**src/rtl/svm_pkg.sv**
```systemverilog
// Shared types and width constants for the stage-1 SVM datapath
// (dot-product slices, decision stage and stage top).
package svm_pkg;

  localparam int XLEN_PIXEL = 8;
  localparam int KW         = 4 * XLEN_PIXEL;
  localparam int COEF_W     = 16;
  localparam int PROD_W     = KW + COEF_W + 1;
  localparam int ACC_W      = 56;

  typedef enum logic [1:0] {
    IDLE,
    ACCUM,
    DRAIN,
    FINAL
  } svm_state_e;

  // Widen a signed kernel*coefficient product to accumulator width.
  function automatic logic signed [ACC_W-1:0] sext_prod(input logic signed [PROD_W-1:0] p);
    return ACC_W'(p);
  endfunction

endpackage

```
**src/rtl/svm_coef_rf.sv**
```systemverilog
// Coefficient register file (alpha_i*y_i): asynchronous read, synchronous write.
// Writes are accepted only while the owner allows them.
module svm_coef_rf #(
  parameter int NUM_OF_SV = 100,
  parameter int COEF_W    = 16
) (
  input  logic                         clk,
  input  logic                         we_i,
  input  logic                         wr_allow_i,
  input  logic [$clog2(NUM_OF_SV)-1:0] waddr_i,
  input  logic [COEF_W-1:0]            wdata_i,
  input  logic [$clog2(NUM_OF_SV)-1:0] raddr_i,
  output logic [COEF_W-1:0]            rdata_o
);

  logic [COEF_W-1:0] mem_q [NUM_OF_SV];

  // NOTE: the array has no reset; coefficients survive rst and are loaded by software.
  always_ff @(posedge clk) begin
    if (we_i && wr_allow_i && (int'(waddr_i) < NUM_OF_SV)) begin
      mem_q[waddr_i] <= wdata_i;
    end
  end

  assign rdata_o = (int'(raddr_i) < NUM_OF_SV) ? mem_q[raddr_i] : '0;

endmodule

```
**src/rtl/svm_decision.sv**
```systemverilog
// SVM decision stage: weights streamed kernel values by stored coefficients,
// accumulates, adds bias and issues the class bit.
module svm_decision
  import svm_pkg::*;
#(
  parameter int XLEN_PIXEL = 8,
  parameter int NUM_OF_SV  = 100,
  parameter int COEF_W     = 16,
  parameter int ACC_W      = 56
) (
  input  logic                         clk,
  input  logic                         rst,
  input  logic                         en,
  input  logic                         k_valid,
  input  logic [4*XLEN_PIXEL-1:0]      k_data,
  output logic                         k_ready,
  input  logic                         coef_we,
  input  logic [$clog2(NUM_OF_SV)-1:0] coef_addr,
  input  logic [COEF_W-1:0]            coef_wdata,
  input  logic [ACC_W-1:0]             bias,
  output logic                         busy,
  output logic                         y_valid,
  output logic                         y_class,
  output logic [ACC_W-1:0]             score
);

  localparam int AW       = $clog2(NUM_OF_SV);
  localparam int K_BITS   = 4 * XLEN_PIXEL;
  localparam int P_BITS   = K_BITS + COEF_W + 1;
  localparam logic [AW-1:0] LAST_IDX = AW'(NUM_OF_SV - 1);

  svm_state_e                state_q, state_d;
  logic [AW-1:0]             cnt_q, cnt_d;
  logic signed [P_BITS-1:0]  prod_q, prod_d;
  logic                      prod_v_q, prod_v_d;
  logic signed [ACC_W-1:0]   acc_q, acc_d;
  logic signed [ACC_W-1:0]   score_q, score_d, score_next;
  logic                      y_class_q, y_class_d;
  logic                      y_valid_q, y_valid_d;
  logic [COEF_W-1:0]         coef_rd;

  svm_coef_rf #(
    .NUM_OF_SV(NUM_OF_SV),
    .COEF_W   (COEF_W)
  ) u_coef_rf (
    .clk       (clk),
    .we_i      (coef_we),
    .wr_allow_i(state_q == IDLE),
    .waddr_i   (coef_addr),
    .wdata_i   (coef_wdata),
    .raddr_i   (cnt_q),
    .rdata_o   (coef_rd)
  );

  // NOTE: every signal gets a default before the case so no path infers a latch.
  always_comb begin
    state_d    = state_q;
    cnt_d      = cnt_q;
    prod_d     = prod_q;
    prod_v_d   = 1'b0;
    acc_d      = prod_v_q ? acc_q + sext_prod(prod_q) : acc_q;
    score_next = acc_q + $signed(bias);
    score_d    = score_q;
    y_class_d  = y_class_q;
    y_valid_d  = 1'b0;
    k_ready    = 1'b0;
    busy       = 1'b1;

    unique case (state_q)
      IDLE: begin
        busy = 1'b0;
        if (en) begin
          cnt_d   = '0;
          acc_d   = '0;
          state_d = ACCUM;
        end
      end
      ACCUM: begin
        k_ready = 1'b1;
        if (k_valid) begin
          // Kernel is unsigned: a zero MSB keeps it positive in the signed multiply.
          prod_d   = P_BITS'($signed({1'b0, k_data})) * P_BITS'($signed(coef_rd));
          prod_v_d = 1'b1;
          cnt_d    = cnt_q + AW'(1);
          if (cnt_q == LAST_IDX) state_d = DRAIN;
        end
      end
      DRAIN: state_d = FINAL;
      FINAL: begin
        score_d   = score_next;
        y_class_d = ~score_next[ACC_W-1];
        y_valid_d = 1'b1;
        state_d   = IDLE;
      end
      default: state_d = IDLE;
    endcase
  end

  // NOTE: state registers use non-blocking assignments only; all decoding lives above.
  always_ff @(posedge clk) begin
    if (rst) begin
      state_q   <= IDLE;
      cnt_q     <= '0;
      prod_q    <= '0;
      prod_v_q  <= 1'b0;
      acc_q     <= '0;
      score_q   <= '0;
      y_class_q <= 1'b0;
      y_valid_q <= 1'b0;
    end else begin
      state_q   <= state_d;
      cnt_q     <= cnt_d;
      prod_q    <= prod_d;
      prod_v_q  <= prod_v_d;
      acc_q     <= acc_d;
      score_q   <= score_d;
      y_class_q <= y_class_d;
      y_valid_q <= y_valid_d;
    end
  end

  assign score   = score_q;
  assign y_class = y_class_q;
  assign y_valid = y_valid_q;

endmodule
```
**config.mk**
```make
export PLATFORM = ihp-sg13g2
export DESIGN_NAME = svm_decision
export DESIGN_NICKNAME = d
export VERILOG_FILES = /design/src/rtl/svm_pkg.sv /design/src/rtl/svm_coef_rf.sv /design/src/rtl/svm_decision.sv
export SDC_FILE = /design/constraint.sdc
export NUM_CORES = 2
export LEC_CHECK = 0
export BUFFER_PORTS_ARGS = -buffer_cell sg13g2_buf_2
export CORE_MARGIN = 18
export CORE_UTILIZATION = 30
export CTS_CLUSTER_SIZE = 4
export DETAILED_ROUTE_END_ITERATION = 10
export SETUP_SLACK_MARGIN = 0.1
export SLEW_MARGIN = 0
export SYNTH_ARGS = -nofsm -noshare
export SYNTH_HDL_FRONTEND = slang
export SYNTH_SLANG_ARGS = --single-unit
```
**constraint.sdc**
```tcl
create_clock -name clk -period 6.4 [get_ports clk]
set_input_delay 0.64 -clock clk [delete_from_list [all_inputs] [get_ports clk]]
set_output_delay 0.64 -clock clk [all_outputs]
set_load 0.005 [all_outputs]
```
**ihp-sg13g2_excerpts/config.mk**
```make
# From ihp-sg13g2/config.mk (excerpt)
# The design's config.mk overrides what is set with ?=.
export DONT_USE_CELLS += \
sg13g2_lgcp_1 \
sg13g2_sighold \
sg13g2_slgcp_1 \
sg13g2_dfrbp_2
export IO_PLACER_V ?= Metal2
export IO_PLACER_H ?= Metal3
export CORE_MARGIN ?= 17.5
export PLACE_DENSITY ?= 0.65
export MIN_ROUTING_LAYER    ?= Metal2
export MAX_ROUTING_LAYER    ?= Metal5
```
**ihp-sg13g2_excerpts/tech.lef**
```lef
# From ihp-sg13g2/lef/sg13g2_tech.lef (excerpt)
LAYER Metal2
  TYPE ROUTING ;
  DIRECTION VERTICAL ;
  PITCH 0.48 ;
  WIDTH 0.20 ;
END Metal2
LAYER Metal3
  TYPE ROUTING ;
  DIRECTION HORIZONTAL ;
  PITCH 0.42 ;
  WIDTH 0.20 ;
END Metal3
LAYER Metal4
  TYPE ROUTING ;
  DIRECTION VERTICAL ;
  PITCH 0.48 ;
  WIDTH 0.20 ;
END Metal4
LAYER Metal5
  TYPE ROUTING ;
  DIRECTION HORIZONTAL ;
  PITCH 0.42 ;
  WIDTH 0.20 ;
END Metal5
# From ihp-sg13g2/lef/sg13g2_stdcell.lef (excerpt)
SITE CoreSite
  CLASS CORE ;
  SIZE 0.48 BY 3.78 ;
END CoreSite
```
**ihp-sg13g2_excerpts/setRC.tcl**
```tcl
# From ihp-sg13g2/setRC.tcl (excerpt)
# kohm/um and pF/um, for estimates until the routed wires are extracted.
set_layer_rc -layer Metal2 -resistance 2.53519E-03 -capacitance 1.69121E-04
set_layer_rc -layer Metal3 -resistance 1.54329E-03 -capacitance 1.82832E-04
set_layer_rc -layer Metal4 -resistance 6.31424E-04 -capacitance 1.66454E-04
set_layer_rc -layer Metal5 -resistance 6.84051E-04 -capacitance 8.57431E-05
set_wire_rc -signal -resistance 2.07259E-03 -capacitance 1.73072E-04
set_wire_rc -clock -resistance 2.48603E-03 -capacitance 1.44812E-04
```
**ihp-sg13g2_excerpts/cells.lib**
```liberty
/* An excerpt, not the whole library; the values are those that the flow read. It holds, for a
   selection of cell families, the type with the most instances after synthesis. Some cells of the
   worst setup path after synthesis are included. Some of that path's arcs have their delay table,
   with only the index points near the path's slews and loads. Of an arc's conditions, only those
   that set its delay on the path are kept. Other cells, attributes and tables are omitted. */
/* ihp-sg13g2/lib/sg13g2_stdcell_typ_1p20V_25C.lib */
library (sg13g2_stdcell_typ_1p20V_25C) {
  delay_model : table_lookup;
  capacitive_load_unit (1,pf);
  leakage_power_unit : "1pW";
  time_unit : "1ns";
  voltage_unit : "1V";
  nom_temperature : 25;
  nom_voltage : 1.2;
  operating_conditions (sg13g2_stdcell_typ_1p20V_25C) {
    process : 1;
    temperature : 25;
    voltage : 1.2;
  }
  lu_table_template (TIMING_DELAY_7x7ds1) {
    variable_1 : input_net_transition;
    variable_2 : total_output_net_capacitance;
  }
  cell (sg13g2_a22oi_1) {
    area : 10.8486;
    pin (Y) {
      direction : "output";
      function : "!((A1*A2)+(B1*B2))";
      timing () {
        related_pin : "B1";
        timing_sense : negative_unate;
        timing_type : combinational;
        when : "(A1 * !A2)";
        cell_rise (TIMING_DELAY_7x7ds1) {
          index_1 ("0.0186, 0.0966");
          index_2 ("0.001, 0.0234");
          values ( \
            "0.0570122, 0.189285", \
            "0.0875936, 0.225227" \
          );
        }
      }
    }
    pin (A1) {
      direction : "input";
      capacitance : 0.00310361;
      rise_capacitance : 0.00308057;
      fall_capacitance : 0.00312665;
    }
    pin (A2) {
      direction : "input";
      capacitance : 0.00309569;
      rise_capacitance : 0.00314706;
      fall_capacitance : 0.00304433;
    }
    pin (B1) {
      direction : "input";
      capacitance : 0.00303787;
      rise_capacitance : 0.00317505;
      fall_capacitance : 0.0029007;
    }
    pin (B2) {
      direction : "input";
      capacitance : 0.00301539;
      rise_capacitance : 0.00307879;
      fall_capacitance : 0.002952;
    }
  }
  cell (sg13g2_buf_1) {
    area : 7.2576;
    cell_leakage_power : 110.317;
    pin (X) {
      direction : "output";
      function : "A";
    }
    pin (A) {
      direction : "input";
      capacitance : 0.00226339;
      rise_capacitance : 0.00229273;
      fall_capacitance : 0.00223405;
    }
  }
  cell (sg13g2_buf_4) {
    area : 14.5152;
    pin (X) {
      direction : "output";
      function : "A";
      timing () {
        related_pin : "A";
        timing_sense : positive_unate;
        timing_type : combinational;
        cell_fall (TIMING_DELAY_7x7ds1) {
          index_1 ("0.0186, 0.0966");
          index_2 ("0.001, 0.0936, 0.156");
          values ( \
            "0.0624446, 0.126646, 0.162059", \
            "0.0998451, 0.165055, 0.200625" \
          );
        }
      }
    }
    pin (A) {
      direction : "input";
      capacitance : 0.00370215;
      rise_capacitance : 0.0038592;
      fall_capacitance : 0.00354511;
    }
  }
  cell (sg13g2_dfrbpq_1) {
    area : 48.9888;
    cell_leakage_power : 510.516;
    pin (Q) {
      direction : "output";
      function : "IQ";
    }
    pin (CLK) {
      direction : "input";
      capacitance : 0.00276968;
      rise_capacitance : 0.00296935;
      fall_capacitance : 0.00253673;
    }
    pin (D) {
      direction : "input";
      capacitance : 0.00141962;
      rise_capacitance : 0.00140953;
      fall_capacitance : 0.00142972;
    }
    pin (RESET_B) {
      direction : "input";
      capacitance : 0.00508666;
      rise_capacitance : 0.00509659;
      fall_capacitance : 0.00507838;
    }
    ff (IQ,IQN) {
      clear : "RESET_B'";
      clocked_on : "CLK";
      next_state : "D";
    }
  }
  cell (sg13g2_mux2_1) {
    area : 18.144;
    cell_leakage_power : 246.339;
    pin (X) {
      direction : "output";
      function : "(!S*A0)+(S*A1)";
    }
    pin (A0) {
      direction : "input";
      capacitance : 0.00278055;
      rise_capacitance : 0.00282301;
      fall_capacitance : 0.00273808;
    }
    pin (A1) {
      direction : "input";
      capacitance : 0.00288461;
      rise_capacitance : 0.0029269;
      fall_capacitance : 0.00284232;
    }
    pin (S) {
      direction : "input";
      capacitance : 0.00505031;
      rise_capacitance : 0.00509659;
      fall_capacitance : 0.00500403;
    }
  }
  cell (sg13g2_mux4_1) {
    area : 38.1024;
    pin (X) {
      direction : "output";
      function : "(A0*(!S0*!S1))+(A1*(S0*!S1))+(A2*(!S0*S1))+(A3*(S0*S1))";
      timing () {
        related_pin : "S0";
        timing_sense : negative_unate;
        timing_type : combinational;
        when : "(A2 * !A3 * S1)";
        cell_rise (TIMING_DELAY_7x7ds1) {
          index_1 ("0.0186, 0.0966, 0.174");
          index_2 ("0.001, 0.0234, 0.039");
          values ( \
            "0.175779, 0.256402, 0.301511", \
            "0.21308, 0.294029, 0.338883", \
            "0.238237, 0.318773, 0.363891" \
          );
        }
      }
    }
    pin (A0) {
      direction : "input";
      capacitance : 0.0027824;
      rise_capacitance : 0.00282588;
      fall_capacitance : 0.00273892;
    }
    pin (A1) {
      direction : "input";
      capacitance : 0.00275974;
      rise_capacitance : 0.00280055;
      fall_capacitance : 0.00271894;
    }
    pin (A2) {
      direction : "input";
      capacitance : 0.00278105;
      rise_capacitance : 0.0028228;
      fall_capacitance : 0.0027393;
    }
    pin (A3) {
      direction : "input";
      capacitance : 0.00284281;
      rise_capacitance : 0.00288339;
      fall_capacitance : 0.00280222;
    }
    pin (S0) {
      direction : "input";
      capacitance : 0.00824878;
      rise_capacitance : 0.00983066;
      fall_capacitance : 0.0066669;
    }
    pin (S1) {
      direction : "input";
      capacitance : 0.00501805;
      rise_capacitance : 0.0050733;
      fall_capacitance : 0.0049628;
    }
  }
  cell (sg13g2_nand2_1) {
    area : 7.2576;
    cell_leakage_power : 81.2456;
    pin (Y) {
      direction : "output";
      function : "!(A*B)";
    }
    pin (A) {
      direction : "input";
      capacitance : 0.00288593;
      rise_capacitance : 0.00292764;
      fall_capacitance : 0.00284422;
    }
    pin (B) {
      direction : "input";
      capacitance : 0.00297812;
      rise_capacitance : 0.00309603;
      fall_capacitance : 0.0028602;
    }
  }
  cell (sg13g2_nor2_1) {
    area : 7.2576;
    cell_leakage_power : 82.9235;
    pin (Y) {
      direction : "output";
      function : "!(A+B)";
    }
    pin (A) {
      direction : "input";
      capacitance : 0.00304068;
      rise_capacitance : 0.00301218;
      fall_capacitance : 0.00306918;
    }
    pin (B) {
      direction : "input";
      capacitance : 0.00291906;
      rise_capacitance : 0.00299277;
      fall_capacitance : 0.00284534;
    }
  }
  cell (sg13g2_nor3_1) {
    area : 9.072;
    pin (Y) {
      direction : "output";
      function : "!(A+B+C)";
      timing () {
        related_pin : "C";
        timing_sense : negative_unate;
        timing_type : combinational;
        cell_fall (TIMING_DELAY_7x7ds1) {
          index_1 ("0.0186, 0.0966");
          index_2 ("0.001, 0.0234");
          values ( \
            "0.0238641, 0.073307", \
            "0.0474234, 0.119443" \
          );
        }
      }
    }
    pin (A) {
      direction : "input";
      capacitance : 0.00301098;
      rise_capacitance : 0.00297013;
      fall_capacitance : 0.00305182;
    }
    pin (B) {
      direction : "input";
      capacitance : 0.00302226;
      rise_capacitance : 0.00301265;
      fall_capacitance : 0.00303188;
    }
    pin (C) {
      direction : "input";
      capacitance : 0.00289876;
      rise_capacitance : 0.00297618;
      fall_capacitance : 0.00282134;
    }
  }
  cell (sg13g2_o21ai_1) {
    area : 9.072;
    pin (Y) {
      direction : "output";
      function : "!((A1+A2)*B1)";
      timing () {
        related_pin : "A2";
        timing_sense : negative_unate;
        timing_type : combinational;
        cell_rise (TIMING_DELAY_7x7ds1) {
          index_1 ("0.0186, 0.0966");
          index_2 ("0.001, 0.0234");
          values ( \
            "0.0584838, 0.216364", \
            "0.0878974, 0.251992" \
          );
        }
      }
    }
    pin (A1) {
      direction : "input";
      capacitance : 0.00337155;
      rise_capacitance : 0.00346418;
      fall_capacitance : 0.00327892;
    }
    pin (A2) {
      direction : "input";
      capacitance : 0.0033406;
      rise_capacitance : 0.00352754;
      fall_capacitance : 0.00315366;
    }
    pin (B1) {
      direction : "input";
      capacitance : 0.00320963;
      rise_capacitance : 0.00329962;
      fall_capacitance : 0.00311964;
    }
  }
  cell (sg13g2_or4_1) {
    area : 14.5152;
    pin (X) {
      direction : "output";
      function : "(A+B+C+D)";
      timing () {
        related_pin : "C";
        timing_sense : positive_unate;
        timing_type : combinational;
        cell_fall (TIMING_DELAY_7x7ds1) {
          index_1 ("0.0186, 0.0966, 0.174");
          index_2 ("0.001, 0.0234, 0.039");
          values ( \
            "0.166238, 0.252877, 0.294672", \
            "0.191865, 0.279143, 0.320768", \
            "0.213231, 0.301363, 0.343039" \
          );
        }
      }
    }
    pin (A) {
      direction : "input";
      capacitance : 0.00258785;
      rise_capacitance : 0.00260102;
      fall_capacitance : 0.00257468;
    }
    pin (B) {
      direction : "input";
      capacitance : 0.00249715;
      rise_capacitance : 0.00253225;
      fall_capacitance : 0.00246206;
    }
    pin (C) {
      direction : "input";
      capacitance : 0.00246439;
      rise_capacitance : 0.00251537;
      fall_capacitance : 0.00241342;
    }
    pin (D) {
      direction : "input";
      capacitance : 0.00238229;
      rise_capacitance : 0.00248657;
      fall_capacitance : 0.00227801;
    }
  }
  cell (sg13g2_xor2_1) {
    area : 14.5152;
    pin (X) {
      direction : "output";
      function : "(A^B)";
      timing () {
        related_pin : "A";
        timing_sense : positive_unate;
        timing_type : combinational;
        when : "!B";
        cell_rise (TIMING_DELAY_7x7ds1) {
          index_1 ("0.0186, 0.0966");
          index_2 ("0.001, 0.0234, 0.039");
          values ( \
            "0.0718354, 0.20564, 0.296091", \
            "0.108702, 0.241829, 0.332504" \
          );
        }
      }
    }
    pin (A) {
      direction : "input";
      capacitance : 0.00574527;
      rise_capacitance : 0.00581365;
      fall_capacitance : 0.00567688;
    }
    pin (B) {
      direction : "input";
      capacitance : 0.00513561;
      rise_capacitance : 0.00521677;
      fall_capacitance : 0.00505445;
    }
  }
}
```
; ---- Yosys cells after proc, flatten, opt, wreduce, memory -nomap -nowiden
; Memories as Yosys holds them, arrays and structs flattened. A register that Yosys moved wholly into a read port is not among the register bits.
; Cells that the tools add are included.
[op_classes]
addsub = 3
n_mul = 1
order_cmp = 2
n_eq_ne = 7
n_mux = 19
n_bitwise = 2
n_reduce_logical = 8
[op_table]
columns = cell, count
row1 = $mux W56, 3
row2 = $add A56 B49 Y56, 1
row3 = $add A56 B56 Y56, 1
row4 = $mul A33 B16 Y49, 1
row5 = $mux W7, 4
row6 = $mux W16, 1
row7 = $lt A7 B7 Y1 const B, 2
row8 = $pmux W7 S2, 1
row9 = $pmux W2 S4, 1
row10 = $add A7 B1 Y7 const B, 1
row11 = $eq A7 B7 Y1 const B, 1
row12 = $mux W1, 6
row13 = $mux W2, 3
row14 = $ne A2 B2 Y1 const B, 3
row15 = $reduce_and A3 Y1, 2
row16 = $eq A2 B2 Y1 const B, 2
row17 = $eq A2 B1 Y1 const B, 1
row18 = $logic_and A1 B1 Y1, 2
row19 = $logic_not A2 Y1, 1
row20 = $not A1 Y1, 2
row21 = $reduce_and A2 Y1, 1
row22 = $reduce_bool A2 Y1, 1
row23 = $reduce_or A2 Y1, 1
[totals]
regBits = 173
ram_bits = 1600
inputBits = 116
output_inout_bits = 60
elab_cells = 51
n_memories = 1
[mem_list]
columns = memory, depth, width, read_ports, rd_clocked_by_memory_dff, wr, line
row1 = u_coef_rf.mem_q, 100, 16, 1, 1, 1, svm_coef_rf.sv:16  ; logic [COEF_W-1:0] mem_q [NUM_OF_SV];

; ---- Longest topological paths before layout
[logic_depth]
word_depth = 5
mapped_depth = 57
depth_no_buf = 39

; ---- By module
; Synthesis repeated with hierarchy kept, for this count alone.
[unflattened]
cells_unflattened = 10863
hier_area_um2 = 206429.0
[modules_own_cells]
columns = module, n_inst, cells_each, area_per_inst_um2, seq_area_each_um2
row1 = svm_coef_rf, 1, 4944, 139188.5, 78382.1
row2 = svm_decision, 1, 5919, 67240.5, 8475.1

; ---- Worst setup path before layout
; No wires, ideal clock.
[synth_timing]
kind = register to register
startpoint = register (tool-made name)
endpoint = register prod_q[46]
setup_ps = 123
arrival_ps = 5706
required_time_ps = 6277
path_slack_ps = 571
path_stages_with_launch = 53
path_buffers = 14
synth_period_minus_slack_ps = 5829
path_cell_list = dfrbpq_1 > buf_16 > buf_16 > buf_16 > buf_16 > mux4_1 > nor3_1 > nor4_1 > nor2_1 > or4_1 > buf_4 > buf_4 > nor3_1 > xnor2_1 > buf_1 > nand3_1 > buf_1 > a21o_1 > [17 not listed] > a21oi_2 > o21ai_1 > a221oi_1 > buf_4 > o21ai_1 > nand3_1 > a21oi_2 > o21ai_1 > buf_4 > o21ai_1 > nor3_2 > nor2_2 > o21ai_1 > o21ai_1 > o21ai_1 > a22oi_1 > xor2_1 > a21oi_2
[synth_lines]
columns = item, line
row1 = end signal: assignment, svm_decision.sv:113  ; prod_q <= prod_d;
row2 = end: declaration, svm_decision.sv:34  ; logic signed [P_BITS-1:0] prod_q, prod_d;

; ---- Cells and area after synthesis, for the excerpt's cell types
[synth_cell_usage]
columns = lib_cell, count, total_area_um2
row1 = mux2_1, 1853, 33620.8
row2 = dfrbpq_1, 1780, 87200.1
row3 = buf_1, 1062, 7707.6
row4 = nand2_1, 1043, 7569.7
row5 = nor2_1, 887, 6437.5
row6 = o21ai_1, 570, 5171.0
row7 = mux4_1, 307, 11697.4
row8 = xor2_1, 305, 4427.1
row9 = a22oi_1, 161, 1746.6
row10 = nor3_1, 133, 1206.6
row11 = buf_4, 77, 1117.7
row12 = or4_1, 11, 159.7
row13 = other types (30), 3058, 36081.2
row14 = all cells, 11247, 204142.9

; ---- Cell delays on the worst setup path before layout
; No wires, ideal clock.
[synth_path_start]
kind = register to register
launch_clock_arrival_ns = 0.0000
[synth_path_arcs]
columns = lib_cell, pins, edges, in_slew_ns, fanout, output_load_pF, arc_delay_ns
row1 = dfrbpq_1, CLK -> Q, rise -> fall, 0.0000, 1, 0.0168, 0.1839
row2 = buf_16, A -> X, fall -> fall, 0.0597, 4, 0.0504, 0.0915
row3 = buf_16, A -> X, fall -> fall, 0.0267, 9, 0.0802, 0.0811
row4 = buf_16, A -> X, fall -> fall, 0.0310, 10, 0.0749, 0.0822
row5 = buf_16, A -> X, fall -> fall, 0.0302, 10, 0.0717, 0.0813
row6 = mux4_1, S0 -> X, fall -> rise, 0.0296, 1, 0.0030, 0.1882
row7 = nor3_1, C -> Y, rise -> fall, 0.0353, 1, 0.0030, 0.0338
row8 = nor4_1, A -> Y, fall -> rise, 0.0288, 1, 0.0030, 0.1429
row9 = nor2_1, B -> Y, rise -> fall, 0.1140, 1, 0.0024, 0.0509
row10 = or4_1, C -> X, fall -> fall, 0.0332, 1, 0.0036, 0.1809
row11 = buf_4, A -> X, fall -> fall, 0.0438, 6, 0.0227, 0.0896
row12 = buf_4, A -> X, fall -> fall, 0.0329, 10, 0.0311, 0.0902
row13 = [29 not listed], -, -, -, -, -, -
row14 = a21oi_2, A2 -> Y, fall -> rise, 0.0982, 1, 0.0035, 0.0866
row15 = o21ai_1, A2 -> Y, rise -> fall, 0.0485, 1, 0.0036, 0.0595
row16 = buf_4, A -> X, fall -> fall, 0.0486, 5, 0.0201, 0.0902
row17 = o21ai_1, A1 -> Y, fall -> rise, 0.0312, 1, 0.0057, 0.1048
row18 = nor3_2, C -> Y, rise -> fall, 0.0966, 2, 0.0105, 0.0596
row19 = nor2_2, B -> Y, fall -> rise, 0.0394, 2, 0.0065, 0.0541
row20 = o21ai_1, A2 -> Y, rise -> fall, 0.0483, 2, 0.0054, 0.0676
row21 = o21ai_1, A2 -> Y, fall -> rise, 0.0534, 2, 0.0070, 0.1146
row22 = o21ai_1, A2 -> Y, rise -> fall, 0.1087, 2, 0.0080, 0.0983
row23 = a22oi_1, B1 -> Y, fall -> rise, 0.0712, 1, 0.0058, 0.1068
row24 = xor2_1, A -> X, rise -> rise, 0.0947, 1, 0.0062, 0.1385
row25 = a21oi_2, A2 -> Y, rise -> fall, 0.0833, 1, 0.0014, 0.0649
[synth_capture]
arrival_ns = 5.7061
required_time_ns = 6.2766
path_slack_ns = 0.5705

==> metrics.txt <==
clock latency on the worst-skew pair between 400 and 500 ps; sw frac a little under a fifth; RSZ-0062 raised after global routing yes; core area about 680000 um^2; Syn Area/Cell 18.2 um^2; full die area between 700000 and 800000 um^2; CP max stage cell mux4_1; PortBufs approximately 180; hold slack between 200 and 300 ps; share of layout cells above drive strength 1 under 10%; clk_skew approximately 32 ps; Final GP Congestion between 0.5 and 0.6; # IOs roughly 180; Yosys warning total 1; CTS Buffer Depth 4; vias in the first global route between 90k and 100k; CTS tree built; Initial Util 30.2%; Nets approximately 15k; top cell type's share of synthesized area between 40% and 50%; Final setup violation count 12; Pre-antenna DRT Iters 5; DRT iter0 DRCs between 5k and 6k; Sequential Power Share between 40% and 50%; drt total wl around 510000 um; Detailed Place HPWL 405000 um; vias about 91k; GRT Overall Usage about 8.5%; global route overflow 0; Synth top cells by count 1853 x mux2_1, 1780 x dfrbpq_1, 1062 x buf_1; final hold vios 0; peak supply drop between 7 and 8 mV; worst slew pin tran 899 ps; CP most frequent cell o21ai_1; Core Util, Final between 30% and 40%; Final min period ~6800 ps; Rows approximately 220; Worst Path Arrival 7140 ps; Die H ~860 um; n_taps 0; Worst-path clk slew ~20 ps; critical path's largest stage delay roughly 280 ps; setup ws final -427 ps; Int Pwr 0.0297 W; Die Span X 861 um; top_reg_cell synth dfrbpq_1; Synth cell types 42; post-synth top area cell dfrbpq_1; clock power share between 40% and 50%; status complete, but fails checks; NetSw ~0.007 W; max-fanout violation count 0; antenna violations before repair 9; Slew HR 64.1%; largest net degree at the start of global routing 9; Worst setup SP type flip-flop; final period utilization 107%; crit end category flip-flop; Crit path required time around 6700 ps; first-pass GRT wire length between 700000 and 800000 um; Reg2Reg Setup Slack -430 ps; synthesized cell area just over 200000 um^2; post-place instance area ~230000 um^2; root buf cell buf_16; Critical Path End prod_q[44]; Vias per Instance about 6.0; sequential share of the synthesized area roughly 43%; TritonCTS Buffers slightly above 500; Synth area leaders dfrbpq_1 43%, mux2_1 16%, mux4_1 5.7%; Final ANT Viol Nets 0; maxcap violations 0; CTS sink count 1780; Hold WC Path Type reg -> reg; DRC 0; Crit Path Class reg -> reg; mean routed wirelength per cell 33.6 um; reg2reg path depth 53; Fmax achieved ~150 MHz; Final Cell Area roughly 260000 um^2; Max Slew Vio Count 0; Syn Inst Count 11.2k; most common cell in the netlist mux2_1; Yosys reg bits roughly 1.8k; P_leak approximately 28000 nW; Reg-to-Reg End prod_q[44]; Layout area overhead 25.0%; Hold Buf Count CTS 0; CTS H-tree lvls 6; setup TNS -3200 ps; Comb pwr share between 10% and 20%; worst slack at placement -1100 ps; failing checks setup timing; CP max FO 8; PwrDens 144 nW/um^2
cell usage in the layout (no fill, tap or decap), drive strengths merged, types with 175 or more instances in the layout:
cell,instances
a21oi,551
buf,3623
dfrbpq,1780
mux2,1853
mux4,307
nand2,1046
nand3,175
nor2,898
o21ai,570
tiehi,1780
xnor2,799
xor2,305
worst min-delay path by stage:
stage,from,end,cells past startpoint
after floorplan,cnt_q[4],flip-flop,2
after global placement,score[53],score[53],2
after detailed placement,score[45],score[45],2
after CTS,rst,score[52],2
after global routing,rst,score[52],2
final,score[16],score[16],2
cell families (layout without fill, tap and decap cells):
kind of cell,count (synthesis),in the layout,share of synthesized area (%)
mux,2160,2160,22.2
buf+inv,1585,3787,7.25
flops,1780,1780,42.7
compound gates,1533,1533,7.54
other cells,1,1782,0.00356
simple gates,3084,3084,12.4
xor+xnor,1104,1104,7.85
through the flow:
step	std cells	total power, W
final	15200	0.0367
after global routing	15200	0.0375
after CTS	15200	0.0366
after detailed placement	14600	0.0203
after global placement	14600	0.0202
after floorplan	13000	0.0190
registers in the layout, indices dropped and copies added, names as in the netlist, named ones only:
register	count
acc_q	56
cnt_q	7
prod_q	49
prod_v_q	1
score	56
state_q	2
u_coef_rf.mem_q	1600
y_class	1
y_valid	1
layer usage:
layer,up-vias,global-route usage [%],wire length [um]
Metal1,46300,-,-
Metal2,41800,19.1,247000
Metal3,2496,14.9,241000
Metal4,109,0.379,22300
Metal5,-,0.0630,1750
cell type report:
type,count,area (um^2)
multi-input cells,7881,102000
inverters,164,902
tie cells,1780,12900
diodes,2,10.9
repair buffers,3102,28100
clock buffers,521,23600
fillers,41200,421000
flip-flops and latches,1780,87200
critical path, delay by kind of cell (launching register included):
kind	cells	cell delay [ps]
AO/OA/AOI/OAI	20	2400
buffers and inverters	16	1830
AND/OR/NAND/NOR	11	1170
XOR/XNOR	5	800
multiplexers	1	280
flip-flops	1	200
power by group through the flow:
stage | sequential, W | combinational (W) | clock (W)
2_1_floorplan | 0.0163 | 0.00271 | 0
3_3_place_gp | 0.0164 | 0.00380 | 0
3_5_place_dp | 0.0164 | 0.00385 | 0
4_1_cts | 0.0163 | 0.00391 | 0.0163
5_1_grt | 0.0164 | 0.00435 | 0.0168
6_report | 0.0163 | 0.00397 | 0.0164
timing repair:
item	CTS	global route
setup buffers	68	55
gates resized for setup	79	54
pin swaps	101	122
setup endpoints to repair	22	27
Note: power is estimated with default switching activity, not from simulation.
